### config.mk
export PLATFORM = ihp-sg13g2
export DESIGN_NAME = fpu_issue_ctrl
export DESIGN_NICKNAME = d
export VERILOG_FILES = /design/src/rtl/fpu_pkg.sv /design/src/rtl/fpu_issue_fifo.sv /design/src/rtl/fpu_issue_ctrl.sv
export SDC_FILE = /design/constraint.sdc
export NUM_CORES = 1
export LEC_CHECK = 0
export ABC_AREA = 1
export BUFFER_PORTS_ARGS = -buffer_cell sg13g2_buf_2
export CORE_ASPECT_RATIO = 0.8
export CORE_MARGIN = 22
export CORE_UTILIZATION = 55
export CTS_CLUSTER_DIAMETER = 120
export DETAILED_ROUTE_END_ITERATION = 10
export PLACE_DENSITY_LB_ADDON = 0.15
export SYNTH_ARGS = -nofsm -noshare
export SYNTH_HDL_FRONTEND = slang
export SYNTH_SLANG_ARGS = --single-unit
export TNS_END_PERCENT = 1
### constraint.sdc
create_clock -name clk -period 1.5 [get_ports clk]
set_input_delay 0.3 -clock clk [delete_from_list [all_inputs] [get_ports clk]]
set_output_delay 0.3 -clock clk [all_outputs]
set_load 0.005 [all_outputs]
### src/rtl/fpu_pkg.sv
// fpu_pkg: opcodes, FSM encoding, flag indices and double-precision field helpers for the FPU issue path.
package fpu_pkg;
  localparam logic [1:0] FPU_ADD = 2'b00;
  localparam logic [1:0] FPU_SUB = 2'b01;
  localparam logic [1:0] FPU_MUL = 2'b10;
  localparam logic [1:0] FPU_DIV = 2'b11;

  localparam logic [1:0] ST_IDLE = 2'd0;
  localparam logic [1:0] ST_EXEC = 2'd1;
  localparam logic [1:0] ST_RESP = 2'd2;

  localparam int FLAG_ZERO = 0;
  localparam int FLAG_INF  = 1;
  localparam int FLAG_NAN  = 2;

  localparam int DP_SIGN_W = 1;
  localparam int DP_EXP_W  = 11;
  localparam int DP_MANT_W = 52;

  // Classifies a double from its magnitude bits; the sign never affects the flags.
  function automatic logic [2:0] dp_flags(input logic [DP_EXP_W+DP_MANT_W-1:0] mag);
    logic [DP_EXP_W-1:0] e;
    logic [DP_MANT_W-1:0] m;
    logic [2:0] f;
    e = mag[DP_EXP_W+DP_MANT_W-1:DP_MANT_W];
    m = mag[DP_MANT_W-1:0];
    f = '0;
    f[FLAG_ZERO] = (e == '0) && (m == '0);
    f[FLAG_INF]  = (&e) && (m == '0);
    f[FLAG_NAN]  = (&e) && (m != '0);
    return f;
  endfunction
endpackage

### src/rtl/fpu_issue_fifo.sv
// fpu_issue_fifo: synchronous request FIFO; full is registered so it never depends on a same-cycle pop.
module fpu_issue_fifo #(
  parameter int DEPTH = 4,
  parameter int W     = 8
) (
  input  logic                     clk,
  input  logic                     rst_n,
  input  logic                     push_i,
  input  logic                     pop_i,
  input  logic [W-1:0]             din_i,
  output logic [W-1:0]             dout_o,
  output logic                     full_o,
  output logic                     empty_o,
  output logic [$clog2(DEPTH):0]   count_o
);
  localparam int AW = $clog2(DEPTH);

  if (DEPTH < 2 || (1 << AW) != DEPTH) begin : g_bad_depth
    $error("DEPTH must be a power of two and at least 2");
  end

  logic [W-1:0]  mem [DEPTH];
  logic [AW-1:0] wr_q, rd_q;
  logic [AW:0]   count_q, count_d;
  logic          full_q;

  assign count_d = count_q + (AW+1)'(push_i) - (AW+1)'(pop_i);
  assign dout_o  = mem[rd_q];
  assign full_o  = full_q;
  assign empty_o = count_q == '0;
  assign count_o = count_q;

  always_ff @(posedge clk) begin
    if (push_i) mem[wr_q] <= din_i;
  end

  always_ff @(posedge clk or negedge rst_n) begin
    if (!rst_n) begin
      wr_q    <= '0;
      rd_q    <= '0;
      count_q <= '0;
      full_q  <= 1'b0;
    end else begin
      if (push_i) wr_q <= wr_q + AW'(1);
      if (pop_i) rd_q <= rd_q + AW'(1);
      count_q <= count_d;
      full_q  <= count_d == (AW+1)'(DEPTH);
    end
  end
endmodule

### src/rtl/fpu_issue_ctrl.sv
// fpu_issue_ctrl: buffers tagged FPU requests, holds each on the FPU for SETTLE cycles, returns results in order.
// Optional result classification flags are built when FPU_ISSUE_FLAGS_EN is defined.
module fpu_issue_ctrl
  import fpu_pkg::*;
#(
  parameter int DEPTH  = 4,
  parameter int SETTLE = 3,
  parameter int TAG_W  = 4
) (
  input  logic             clk,
  input  logic             rst_n,
  input  logic             req_valid,
  output logic             req_ready,
  input  logic [1:0]       req_op,
  input  logic [63:0]      req_a,
  input  logic [63:0]      req_b,
  input  logic [TAG_W-1:0] req_tag,
  output logic [1:0]       fpu_opcode,
  output logic [63:0]      fpu_a,
  output logic [63:0]      fpu_b,
  input  logic [63:0]      fpu_y,
  output logic             rsp_valid,
  input  logic             rsp_ready,
  output logic [63:0]      rsp_result,
  output logic [TAG_W-1:0] rsp_tag,
  output logic             busy
`ifdef FPU_ISSUE_FLAGS_EN
  , output logic [2:0]     rsp_flags
`endif
);
  localparam int EW = 2 + 64 + 64 + TAG_W;

  if (SETTLE < 1 || SETTLE > 15) begin : g_bad_settle
    $error("SETTLE must be within 1..15");
  end

  logic [EW-1:0]          head;
  logic                   full, empty, push, pop, fire, done;
  logic [$clog2(DEPTH):0] count;
  logic [1:0]             state_q, state_d, op_q;
  logic [3:0]             cnt_q;
  logic [63:0]            a_q, b_q, result_q;
  logic [TAG_W-1:0]       tag_q, rtag_q;
  logic                   rsp_valid_q;

  fpu_issue_fifo #(.DEPTH(DEPTH), .W(EW)) u_fifo (
    .clk     (clk),
    .rst_n   (rst_n),
    .push_i  (push),
    .pop_i   (pop),
    .din_i   ({req_op, req_a, req_b, req_tag}),
    .dout_o  (head),
    .full_o  (full),
    .empty_o (empty),
    .count_o (count)
  );

  assign req_ready  = !full;
  assign push       = req_valid && !full;
  assign fire       = rsp_valid_q && rsp_ready;
  // A pop happens from IDLE, or on the response handshake so issue continues back-to-back.
  assign pop        = !empty && (state_q == ST_IDLE || (state_q == ST_RESP && fire));
  assign done       = state_q == ST_EXEC && cnt_q == 4'd1;
  assign state_d    = pop ? ST_EXEC : done ? ST_RESP : (state_q == ST_RESP && fire) ? ST_IDLE : state_q;
  assign busy       = state_q != ST_IDLE || count != '0;
  assign fpu_opcode = op_q;
  assign fpu_a      = a_q;
  assign fpu_b      = b_q;
  assign rsp_valid  = rsp_valid_q;
  assign rsp_result = result_q;
  assign rsp_tag    = rtag_q;

  always_ff @(posedge clk or negedge rst_n) begin
    if (!rst_n) begin
      state_q     <= ST_IDLE;
      cnt_q       <= '0;
      op_q        <= '0;
      a_q         <= '0;
      b_q         <= '0;
      tag_q       <= '0;
      result_q    <= '0;
      rtag_q      <= '0;
      rsp_valid_q <= 1'b0;
    end else begin
      state_q <= state_d;
      if (pop) begin
        {op_q, a_q, b_q, tag_q} <= head;
        cnt_q <= 4'(SETTLE);
      end else if (state_q == ST_EXEC) begin
        cnt_q <= cnt_q - 4'd1;
      end
      if (done) begin
        result_q    <= fpu_y;
        rtag_q      <= tag_q;
        rsp_valid_q <= 1'b1;
      end else if (fire) begin
        rsp_valid_q <= 1'b0;
      end
    end
  end

`ifdef FPU_ISSUE_FLAGS_EN
  logic [2:0] flags_q;
  assign rsp_flags = flags_q;
  always_ff @(posedge clk or negedge rst_n) begin
    if (!rst_n) flags_q <= '0;
    else if (done) flags_q <= dp_flags(fpu_y[62:0]);
  end
`endif
endmodule

==> flow_summary.rst, run 1 <==
.. list-table::
   :header-rows: 1

   * - Metric
     - Value
   * - Critical path type
     - reg -> reg
   * - Tap Cells
     - 0
   * - Clock transition at the register clock pins on the worst setup and hold paths after CTS
     - 0.03 ns
   * - Total DRC errors in the routed layout
     - 0
   * - Power density over cell area
     - 1070 mW/mm^2
   * - Startpoint of the worst register-to-register path
     - u_fifo.rd_q[0]
   * - Endpoints failing hold
     - 0
   * - Area post-placement
     - 0.0690 sq mm
   * - Clock buffer count from CTS
     - 112
   * - Commonest cells after routing, fill and taps aside
     - 950 x o21ai_1, 753 x dfrbpq_1, 557 x nand2_1, 536 x tiehi, 476 x buf_2
   * - Setup repair bufs after CTS
     - 0
   * - Total clock sinks
     - 753
   * - Yosys warning total
     - 1
   * - Via count of the first global-routing pass
     - 25785
   * - Number of maximum-capacitance constraint violations
     - 0
   * - Clock Tree Root
     - buf_16
   * - Post-route minimum period
     - 1.41 ns
   * - Min-Delay Startpoint
     - rsp_ready
   * - Mean routed wirelength per cell
     - 25.6 microns
   * - Clock latency of the later-clocked register in the worst-skew pair
     - 0.35 ns
   * - Kind of end point of the critical path
     - flop
   * - Violations in the final reports
     - max-fanout violations
   * - CTS hold repair buffers
     - 0
   * - Achievable frequency
     - 0.708 GHz
   * - Startpoint types
     - flop
   * - Chip Width
     - 414 microns
   * - Die area
     - 0.141 sq mm
   * - Residual antenna-violating net count after detailed routing
     - 0
   * - Register area share after synthesis
     - 0.611
   * - Total design power
     - 79.6 mW
   * - Class of the worst hold path
     - in -> reg
   * - Synth cell types
     - 26
   * - Vertical extent of the die
     - 340 microns
   * - Global-route wire length before repair
     - 177000 microns
   * - CTS tree
     - built
   * - Total routing usage reported by global routing
     - 0.104
   * - Number of DRC violations after detailed-routing iteration 0
     - 953
   * - Post-synthesis area per instance
     - 18.3 sq um
   * - Number of antenna violations at the first check in global routing
     - 0
   * - Number of iterations in the first detailed-routing pass
     - 5
   * - Data arrival time of the worst path
     - 1.64 ns
   * - Layout cell share with drive strength beyond 1
     - 0.148
   * - Gr ovfl total
     - 0
   * - Synthesized instance count
     - 3291
   * - Post-route design area
     - 0.0742 sq mm
   * - Number of max-fanout violations in the final report
     - 1
   * - Level count of the clock H-tree
     - 4
   * - Reported leakage power
     - 2670 nW
   * - Worst-Margin Slew
     - 0.359 ns
   * - DRT Wirelength
     - 117000 microns
   * - Placeable core region
     - 0.109 sq mm
   * - Final nets
     - 4761
   * - Via density per instance
     - 5.49
   * - Flip-flop and latch count after synthesis
     - 753
   * - Io pins
     - 403
   * - Data required time of the worst path
     - 1.73 ns
   * - Area growth from synthesis to layout
     - 22.9%
   * - Post-synthesis cell area
     - 0.0604 sq mm
   * - Count of port buffers added during placement
     - 402
   * - Initial core utilization
     - 0.553
   * - FF/Latch Area
     - 0.0369 sq mm
   * - Largest fanout of any net on the critical path
     - 8
   * - HPWL after detailed placement
     - 90700 microns
   * - Leading cell type in the layout, fill and taps excluded
     - o21ai_1
   * - Final Non-Filler Cells
     - 4560
   * - Fraction of the cycle the final worst path needs
     - 0.942
   * - Placed cell count
     - 4445
   * - Count of inserted antenna diode cells
     - 0
   * - Multi-input logic area
     - 0.0188 sq mm
   * - Number of placement rows
     - 78
   * - Count of endpoints failing setup in the final report
     - 0
   * - RSZ-0062 raised after global routing
     - false
   * - Clock skew after layout
     - 0.00978 ns
   * - Largest vdd supply drop
     - 0.0234 V
   * - Maximum number of pins on one net before global-route repair
     - 17
   * - RD Place Congestion
     - 0.556
   * - Slew margin rel.
     - 0.857
   * - Result of the run
     - finished, violations left
   * - Clock tree buffer depth
     - 3
   * - Total via count after detailed routing
     - 25055
   * - Fill cell instance count of the final layout
     - 5224
   * - Slew Viols, Final
     - 0
   * - Worst setup path startpoint
     - u_fifo.rd_q[0]
## cells in the mapped netlist
cell type	count	area (sq um)
a21o_1	1	12.7
a21oi_1	138	1250
a21oi_2	2	29.0
buf_1	14	102
buf_2	98	889
buf_4	102	1480
buf_8	25	590
dfrbpq_1	753	36900
inv_1	281	1530
inv_2	5	36.3
inv_4	3	32.7
inv_8	1	18.1
mux2_1	194	3520
nand2_1	557	4040
nand2_2	5	54.4
nand2b_1	2	18.1
nand3_1	8	72.6
nand3b_1	1	12.7
nor2_1	137	994
nor2_2	2	21.8
nor3_2	2	32.7
o21ai_1	950	8620
or2_2	1	10.9
tiehi	1	7.26
xnor2_1	7	102
xor2_1	1	14.5
## metal layers
| layer | routed length, microns | global-route usage | share of wire | up-vias |
|---|---|---|---|---|
| Metal5 | 9 | 0 | 0.000077 | - |
| Metal4 | 1980 | 0.00104 | 0.017 | 2 |
| Metal3 | 53300 | 0.174 | 0.46 | 277 |
| Metal2 | 61400 | 0.250 | 0.53 | 11267 |
| Metal1 | - | - | - | 13509 |
## power breakdown
part / total [mW] / switching, mW / internal [mW]
sequential: 43.3 / 3.13 / 40.1
combinational: 19.5 / 11.1 / 8.48
clock: 16.8 / 5.76 / 11.0
total: 79.6 / 19.9 / 59.6
## critical path, cell delays in order (launching register included)
cell      delay [ns]
dfrbpq_1        0.23
inv_4           0.13
buf_8           0.10
buf_2           0.15
buf_2           0.16
buf_1           0.18
a21oi_1         0.10
o21ai_1         0.06
o21ai_1         0.07
mux2_1          0.12
## stage by stage
stage	setup TNS, ns	hold slack (ns)	setup slack, ns	utilization
after floorplan	0	0.267	0.421	-
after global placement	0	0.276	0.129	0.632
after detailed placement	-0.400	0.281	-0.0956	0.632
after CTS	0	0.0359	0.0567	0.680
after global routing	0	0.0224	0.0141	0.680
final	0	0.105	0.0875	0.680
## cells by family after synthesis
family,count (synthesis),synth area share
compound gates,1091,0.164
flops,753,0.611
buf+inv,529,0.0775
simple gates,715,0.0871
xor+xnor,8,0.00192
other cells,1,0.000120
mux,194,0.0583
## registers in the layout, indices dropped and copies added, names as in the netlist, 3 cells and up
name / count
u_fifo.mem: 536
fpu_a: 64
fpu_b: 64
rsp_result: 64
cnt_q: 4
rsp_tag: 4
tag_q: 4
u_fifo.count_o: 3
## final cells by class
class / count / area share
timing repair buffer: 858 / 0.105
sequential: 753 / 0.497
clock inverter: 1 / 0.0000734
multi-input combinational: 2008 / 0.253
tie: 536 / 0.0524
inverter: 290 / 0.0218
clock buffer: 114 / 0.0697
## worst paths after layout
kind | endpoint | slack [ns] | cells after the start
max | fpu_b[20] | 0.09 | 9
min | rsp_valid | 0.10 | 2
max reg2reg | fpu_b[20] | 0.09 | 9
min reg2reg | u_fifo.mem[0][92] | 0.29 | 2
max in group asynchronous | rsp_result[30] | 0.66 | 3
min in group asynchronous | fpu_b[24] | 0.53 | 2
## timing repair
item / in CTS / in global routing
setup endpoints to repair: 10 / 2
gates resized for setup: 2 / 2
pin swaps: 0 / 0
No activity file was read; power rests on OpenSTA's default activity.
==> run 2, diff against run 1 <==
--- a/config.mk
+++ b/config.mk
@@ -15,5 +15,6 @@
 export PLACE_DENSITY_LB_ADDON = 0.15
 export SYNTH_ARGS = -nofsm -noshare
 export SYNTH_HDL_FRONTEND = slang
+export SYNTH_HIERARCHICAL = 1
 export SYNTH_SLANG_ARGS = --single-unit
 export TNS_END_PERCENT = 1
==> run 2 against run 1 <==
Net effect:
- clock power is essentially flat
- die area rose by 3.7%
- largest power group unchanged
- via count up 9.7%
- sequential power down 12%
- critical endpoint is now busy
- clock-buffer cell count unchanged
- maximum frequency up 1.6%
- critical path depth shrank 5
- clock skew is 0.0016 ns lower
- cell count increased by 7.2%
- combinational power down 54%
- global-route usage grew 0.63 points
- the flow still finishes with violations (max-fanout violations)
==> flow_summary.rst, run 2 <==
.. list-table::
   :header-rows: 1

   * - Metric
     - Value
   * - Commonest cells after routing, fill and taps aside
     - 1085 x nand2_1, 753 x dfrbpq_1, 539 x o21ai_1, 536 x tiehi, 502 x buf_2
   * - RSZ-0062 raised after global routing
     - true
   * - Placeable core region
     - 0.113 sq mm (+3.4%)
   * - Post-route minimum period
     - 1.39 ns (-0.0227 ns)
   * - Slew margin rel.
     - 0.895 (+0.0381)
   * - Via density per instance
     - 5.62 (+2.4%)
   * - Reported leakage power
     - 2790 nW (+4.6%)
   * - Clock skew after layout
     - 0.00821 ns (-0.00157 ns)
   * - Synthesized-area fraction occupied by xor and xnor cells
     - 0.00185 (-0.0000771)
   * - Count of port buffers added during placement
     - 402 (unchanged)
   * - Total clock sinks
     - 753 (unchanged)
   * - Clock Tree Root
     - buf_16
   * - Yosys warning total
     - 4 (+3)
   * - Layout cell share with drive strength beyond 1
     - 0.177 (+0.0292)
   * - Number of DRC violations after detailed-routing iteration 0
     - 1223 (+28%)
   * - Post-synthesis cell area
     - 0.0629 sq mm (+4.2%)
   * - Most used standard cells in the synthesized netlist
     - 1085 x nand2_1, 753 x dfrbpq_1, 539 x o21ai_1, 269 x a21oi_1, 213 x nand3_1
   * - Clock buffer count from CTS
     - 112 (unchanged)
   * - Fraction of the cycle the final worst path needs
     - 0.927 (-0.0151)
   * - Power density over cell area
     - 843 mW/mm^2 (-21%)
   * - Clock latency of the later-clocked register in the worst-skew pair
     - 0.35 ns (about the same)
   * - Residual antenna-violating net count after detailed routing
     - 0 (unchanged)
   * - Synthesized instance count
     - 3593 (+9.2%)
   * - Post-synthesis area per instance
     - 17.5 sq um (-4.6%)
   * - Compound-cell area share of the yosys netlist
     - 0.140 (-0.0243)
   * - Largest vdd supply drop
     - 0.0440 V (+88%)
   * - Area growth from synthesis to layout
     - 20.7%
   * - Total design power
     - 64.0 mW (-20%)
   * - Kind of end point of the critical path
     - output pin
   * - Largest Register
     - u_fifo/mem
   * - Total DRC errors in the routed layout
     - 0 (unchanged)
   * - Class of the worst hold path
     - in -> reg
   * - Io pins
     - 403 (unchanged)
   * - DRT Wirelength
     - 128000 microns (+9.4%)
   * - Detailed-routing wirelength on Metal2
     - 67800 microns (+10%)
   * - Largest fanout of any net on the critical path
     - 5 (-3)
   * - Clock tree buffer depth
     - 3 (unchanged)
   * - Routed Metal3 length
     - 57100 microns (+7.2%)
   * - Number of iterations in the first detailed-routing pass
     - 4 (-1)
   * - Result of the run
     - finished, violations left
   * - Data arrival time of the worst path
     - 1.09 ns (-0.55 ns)
   * - Post-layout util
     - 0.673 (-0.00680)
   * - Area share of the largest cell type after synthesis
     - 0.586 (-0.0245)
   * - Clock transition at the register clock pins on the worst setup and hold paths after CTS
     - 0.03 ns (about the same)
   * - Number of buffer and inverter stages on the critical path
     - 2 (-3)
   * - Total routing usage reported by global routing
     - 0.111 (+0.00626)
   * - Level count of the clock H-tree
     - 4 (unchanged)
   * - Global-route wire length before repair
     - 195000 microns (+10%)
   * - Largest register FFs
     - 536 (unchanged)
   * - Vertical extent of the die
     - 346 microns (+1.8%)
   * - Setup repair bufs after CTS
     - 0 (unchanged)
   * - Smallest hold slack
     - 0.103 ns (-0.00157 ns)
   * - FF/Latch Area
     - 0.0369 sq mm (unchanged)
   * - Via count of the first global-routing pass
     - 28240 (+9.5%)
   * - Flip-flop and latch count after synthesis
     - 753 (unchanged)
   * - Combinational family with the most area after synthesis
     - simple AND/OR/NAND/NOR gates
   * - Leading cell type in the layout, fill and taps excluded
     - nand2_1
   * - Tap Cells
     - 0 (unchanged)
   * - Endpoints failing hold
     - 0 (unchanged)
   * - Mux cell area share after synthesis
     - 0 (-0.0583)
   * - Synth cell types
     - 26 (unchanged)
   * - Count of inserted antenna diode cells
     - 0 (unchanged)
   * - Critical path type
     - reg -> out
   * - Register area share after synthesis
     - 0.586 (-0.0245)
   * - Chip Width
     - 422 microns (+1.9%)
   * - Initial core utilization
     - 0.558 (+0.00429)
   * - RD Place Congestion
     - 0.542 (-2.6%)
   * - Worst-Margin Slew
     - 0.263 ns (-0.0955 ns)
   * - Mean routed wirelength per cell
     - 26.1 microns (+2.1%)
   * - Number of maximum-capacitance constraint violations
     - 0 (unchanged)
   * - Maximum number of pins on one net before global-route repair
     - 17 (unchanged)
   * - Number of cells on the critical path
     - 4 (-5)
   * - Data required time of the worst path
     - 1.20 ns (-0.53 ns)
   * - Family with the most delay on the worst path
     - simple AND/OR/NAND/NOR gates
   * - Worst r2r path cells
     - 9 (unchanged)
   * - Worst stage delay on the critical path
     - 0.22 ns (about the same)
   * - Fill cell instance count of the final layout
     - 5538 (+6.0%)
   * - Routed length on Metal4
     - 2750 microns (+39%)
   * - Startpoint types
     - flop
   * - Die area
     - 0.146 sq mm (+3.7%)
   * - Final nets
     - 5088 (+6.9%)
   * - Total via count after detailed routing
     - 27484 (+9.7%)
   * - CTS tree
     - built
   * - Gr ovfl total
     - 0 (unchanged)
   * - Post-synth top area cell
     - dfrbpq_1
   * - Violations in the final reports
     - max-fanout violations
   * - HPWL after detailed placement
     - 101000 microns (+11%)
   * - Leading cell type by number of instances after synthesis
     - nand2_1
   * - Critical Path Most Common Cell
     - buf_2
   * - Synth area leaders
     - dfrbpq_1 59%, nand2_1 13%, o21ai_1 7.8%
   * - Slew Viols, Final
     - 0 (unchanged)
   * - Number of max-fanout violations in the final report
     - 1 (unchanged)
   * - Cell count of the worst hold path
     - 2 (unchanged)
   * - Achievable frequency
     - 0.720 GHz (+1.6%)
   * - Leading register cell type out of synthesis
     - dfrbpq_1
   * - Multi-input logic area
     - 0.0204 sq mm (+8.6%)
   * - Slowest cell on the critical path
     - nand3_1
   * - Number of placement rows
     - 79 (+1.3%)
   * - Number of antenna violations at the first check in global routing
     - 0 (unchanged)
   * - Count of endpoints failing setup in the final report
     - 0 (unchanged)
   * - Critical path cell sequence
     - buf_2 -> nor3_2 -> nand3_1 -> buf_2
   * - Simple-gate portion of the synthesized area
     - 0.183 (+0.0956)
-- run 2: worst paths after layout --
check                            end  slack [ns]              start
min                        rsp_valid        0.10          rsp_ready
min in group asynchronous  fpu_b[31]        0.31              rst_n
max reg2reg                fpu_a[43]        0.12  u_fifo/count_o[0]
min reg2reg                fpu_b[59]        0.28          fpu_b[59]
max                             busy        0.11  u_fifo/count_o[1]
max in group asynchronous   fpu_b[8]        0.74              rst_n
-- run 2: cells by family (layout without fill, tap and decap cells) --
family                 after synthesis  count (layout)
XOR/XNOR                             8               8
AO/OA/AOI/OAI                      943             943
buffers and inverters              434            1193
flip-flops                         753             753
AND/OR/NAND/NOR                   1454            1454
other                                1             536
-- run 2: repair_timing --
item / 4_1_cts / 5_1_grt
pin swaps: 1 / 1
cloned: 0 / 0
hold buffers: 0 / 0
gates resized for setup: 2 / 4
hold endpoints to repair: 0 / 0
endpoints found under the setup margin: 1 / 26
-- run 2: report_power, final --
part           total (mW)  switching, mW  internal, mW
sequential           38.2           2.19          36.0
clock                16.8           5.77          11.0
combinational        9.06           5.35          3.71
-- run 2: final cells by class --
cell class / instances / area share
Multi-Input combinational cell: 2405 / 0.269
Inverter: 152 / 0.0110
Clock inverter: 1 / 0.0000717
Sequential cell: 753 / 0.486
Tie cell: 536 / 0.0512
Clock buffer: 114 / 0.0681
Timing Repair Buffer: 926 / 0.115
-- run 2: per-layer routing --
| metal | part of all wire | up-vias | track usage |
|---|---|---|---|
| Metal1 | - | 14588 | - |
| Metal2 | 0.53 | 12489 | 0.269 |
| Metal3 | 0.45 | 405 | 0.181 |
| Metal4 | 0.022 | 2 | 0.000512 |
| Metal5 | 0.000055 | - | 0 |
-- run 2: through the flow --
step                      area, sq um  TNS, ns  instances  setup WS [ns]
after CTS                       75900        0       4887         0.0331
after global routing            75900  -0.0208       4887        -0.0208
final                           75900        0       4887          0.110
after global placement          70700        0       4772         0.0426
after floorplan                 66800        0       4128         0.0627
after detailed placement        70700        0       4772         0.0231
==> run 3, diff against run 2 <==
==> constraint.sdc (replaced) <==
create_clock -name clk -period 1.5 [get_ports clk]
set_input_delay 0.3 -clock clk [delete_from_list [all_inputs] [get_ports clk]]
set_output_delay 0.3 -clock clk [all_outputs]
set_load 0.05 [all_outputs]
==> run 3 against run 2 <==
Net effect:
- the run still ends with max-fanout violations unresolved
- sequential share of layout area decreased by 0.065 points
- via count decreased by 0.31%
- total power increased by 0.38%
- sequential power about the same
- global-route usage decreased by 0.17 points
- wire length decreased by 0.94%
==> flow_summary.rst, run 3 (synthesis results as in run 2) <==
.. list-table::
   :header-rows: 1

   * - Metric
     - Value
   * - Violations in the final reports
     - max-fanout violations
   * - End of the worst hold path
     - rsp_valid
   * - Commonest cells after routing, fill and taps aside
     - 1085 x nand2_1, 749 x dfrbpq_1, 539 x o21ai_1, 536 x tiehi, 532 x buf_2
   * - Largest Register
     - u_fifo/mem
   * - Data arrival time of the worst path
     - 1.60 ns (+0.51 ns)
   * - Global-route wire length before repair
     - 192000 microns (-1.5%)
   * - Area growth from synthesis to layout
     - 20.9%
   * - Post-route design area
     - 0.0761 sq mm (+0.15%)
   * - Startpoint of the worst register-to-register path
     - u_fifo/rd_q[0]
   * - Level count of the clock H-tree
     - 4 (unchanged)
   * - Largest vdd supply drop
     - 0.0453 V (+3.1%)
   * - Endpoints failing hold
     - 0 (unchanged)
   * - Total design power
     - 64.3 mW (+0.38%)
   * - Slowest cell on the critical path
     - dfrbpq_1
   * - Register share of total power
     - 0.594 (-0.002)
   * - Vertical extent of the die
     - 346 microns (unchanged)
   * - FF/Latch Area
     - 0.0369 sq mm (about the same)
   * - Tap Cells
     - 0 (unchanged)
   * - Power Internal
     - 50.9 mW (+0.38%)
   * - Critical path type
     - reg -> reg
   * - Achievable frequency
     - 0.725 GHz (+0.69%)
   * - Reported leakage power
     - 2790 nW (about the same)
   * - Clock transition at the register clock pins on the worst setup and hold paths after CTS
     - 0.02 ns (about the same)
   * - Fraction of the cycle the final worst path needs
     - 0.920 (-0.00637)
   * - Worst stage delay on the critical path
     - 0.22 ns (about the same)
   * - Setup tns final
     - 0 ns (unchanged)
   * - Slew margin rel.
     - 0.896 (about the same)
   * - Critical path cell sequence
     - buf_2 -> buf_1 -> buf_1 -> a21oi_1 -> a22oi_1 -> nand3_1 -> nand2_1
   * - Fill cell instance count of the final layout
     - 5478 (-1.1%)
   * - Min-Delay Startpoint
     - rsp_ready
   * - Largest register FFs
     - 536 (unchanged)
   * - CTS tree
     - built
   * - Startpoint types
     - flop
   * - Mean routed wirelength per cell
     - 25.9 microns (-1.1%)
   * - CTS hold repair buffers
     - 0 (unchanged)
   * - Total clock sinks
     - 753 (unchanged)
   * - Post-layout util
     - 0.674 (+0.00103)
   * - Number of maximum-capacitance constraint violations
     - 0 (unchanged)
   * - Data required time of the worst path
     - 1.72 ns (+0.52 ns)
   * - Worst-Margin Slew
     - 0.261 ns (-0.00166 ns)
   * - Critical Path Most Common Cell
     - buf_1
   * - Maximum number of pins on one net before global-route repair
     - 17 (unchanged)
   * - Number of iterations in the first detailed-routing pass
     - 5 (+1)
   * - RD Place Congestion
     - 0.546 (+0.68%)
   * - Area post-placement
     - 0.0709 sq mm (+0.16%)
   * - Net switching share of the total power
     - 0.208 (about the same)
   * - Worst r2r path cells
     - 7 (-2)
   * - Final nets
     - 5095 (+0.14%)
   * - Clock latency of the later-clocked register in the worst-skew pair
     - 0.35 ns (about the same)
   * - Slew Viols, Final
     - 0 (unchanged)
   * - Via count of the first global-routing pass
     - 28039 (-0.71%)
   * - Number of DRC violations after detailed-routing iteration 0
     - 1456 (+19%)
   * - Clock buffer count from CTS
     - 112 (unchanged)
   * - Chip Width
     - 422 microns (unchanged)
   * - Layout cell share with drive strength beyond 1
     - 0.185 (+0.00833)
   * - Clock Tree Root
     - buf_16
   * - Clock skew after layout
     - 0.00890 ns (+0.000690 ns)
   * - Cell count of the worst hold path
     - 2 (unchanged)
   * - Largest fanout of any net on the critical path
     - 8 (+3)
   * - Clock tree buffer depth
     - 3 (unchanged)
   * - Number of antenna violations at the first check in global routing
     - 0 (unchanged)
   * - Placeable core region
     - 0.113 sq mm (unchanged)
   * - Count of inserted antenna diode cells
     - 0 (unchanged)
   * - Result of the run
     - finished, violations left
   * - Initial core utilization
     - 0.558 (unchanged)
   * - Power spent charging and discharging nets
     - 13.4 mW (+0.34%)
   * - Class of the worst hold path
     - in -> reg
   * - RSZ-0062 raised after global routing
     - false
   * - DRT Wirelength
     - 127000 microns (-0.94%)
   * - Register-to-register path setup slack
     - 0.12 ns (about the same)
   * - Kind of end point of the critical path
     - flop
   * - Total routing usage reported by global routing
     - 0.109 (-0.00169)
   * - Leading cell type in the layout, fill and taps excluded
     - nand2_1
   * - Die area
     - 0.146 sq mm (unchanged)
   * - Residual antenna-violating net count after detailed routing
     - 0 (unchanged)
   * - Number of placement rows
     - 79 (unchanged)
   * - Clock share of power
     - 0.262 (about the same)
   * - Via density per instance
     - 5.60 (-0.45%)
   * - Power density over cell area
     - 845 mW/mm^2 (+0.22%)
   * - Worst reg2reg endpoint
     - fpu_b[3]
   * - Post-route minimum period
     - 1.38 ns (-0.00956 ns)
   * - Total DRC errors in the routed layout
     - 0 (unchanged)
   * - Io pins
     - 403 (unchanged)
   * - Number of max-fanout violations in the final report
     - 1 (unchanged)
   * - Setup repair bufs after CTS
     - 0 (unchanged)
   * - Count of port buffers added during placement
     - 402 (unchanged)
   * - Combinational share of power
     - 0.144 (+0.002)
   * - HPWL after detailed placement
     - 99600 microns (-0.92%)
   * - Total via count after detailed routing
     - 27399 (-0.31%)
   * - Multi-input logic area
     - 0.0204 sq mm (unchanged)
   * - Gr ovfl total
     - 0 (unchanged)
   * - Count of endpoints failing setup in the final report
     - 0 (unchanged)
run 3: cell types whose count changed in the layout (fill, tap and decap cells not counted):
| cell | delta |
|---|---|
| buf_1 | -31 |
| buf_2 | +30 |
| buf_4 | +14 |
| buf_8 | -6 |
| dfrbpq_1 | -4 |
| dfrbpq_2 | +4 |
run 3: through the flow:
step | hold WS [ns] | cells | setup WS [ns]
after floorplan | 0.265 | 4128 | 0.0593
after global placement | 0.275 | 4780 | 0.0195
after detailed placement | 0.278 | 4780 | 0.0227
after CTS | 0.0507 | 4894 | 0.0121
after global routing | 0.0418 | 4894 | 0.00324
final | 0.122 | 4894 | 0.120
run 3: layer usage:
layer	GRT usage	wire [microns]	vias to the layer above
Metal4	0.00208	3780	2
Metal3	0.179	56400	473
Metal2	0.263	66300	12349
Metal5	0	9	-
Metal1	-	-	14575
run 3: worst max-delay path: cells and delay by family, from the launching register on:
| family | cells | cell delay, ns |
|---|---|---|
| simple gates | 2 | 0.16 |
| compound gates | 2 | 0.28 |
| flops | 1 | 0.22 |
| buf+inv | 3 | 0.60 |
run 3: how the worst max path moves through the flow:
stage,start,endpoint,slack (ns),cells after the start
2_1_floorplan,rsp_ready,u_fifo/full_o,0.06,13
3_3_place_gp,u_fifo/rd_q[1],fpu_a[54],0.02,8
3_5_place_dp,u_fifo/rd_q[1],fpu_a[54],0.02,8
4_1_cts,u_fifo/count_o[1],busy,0.01,3
5_1_grt,u_fifo/count_o[0],busy,0.003,3
6_report,u_fifo/rd_q[0],fpu_b[3],0.12,7
run 3: final cells by class:
type,instances,share of cell area
Clock inverter,1,0.0000716
Clock buffer,114,0.0680
Multi-Input combinational cell,2405,0.269
Sequential cell,753,0.485
Timing Repair Buffer,933,0.116
Tie cell,536,0.0511
Inverter,152,0.0110
run 3: repair_timing:
item	CTS	global route
pin swaps	1	1
endpoints found under the setup margin	1	41
resized for setup	2	6
run 3: power by group through the flow:
stage          Clock [mW]  Combinational [mW]  Sequential (mW)
2_1_floorplan           0                7.23             37.6
3_3_place_gp            0                8.85             38.2
5_1_grt              17.6                10.5             38.6
3_5_place_dp            0                9.18             38.3
4_1_cts              16.9                9.25             38.2
6_report             16.8                9.29             38.2
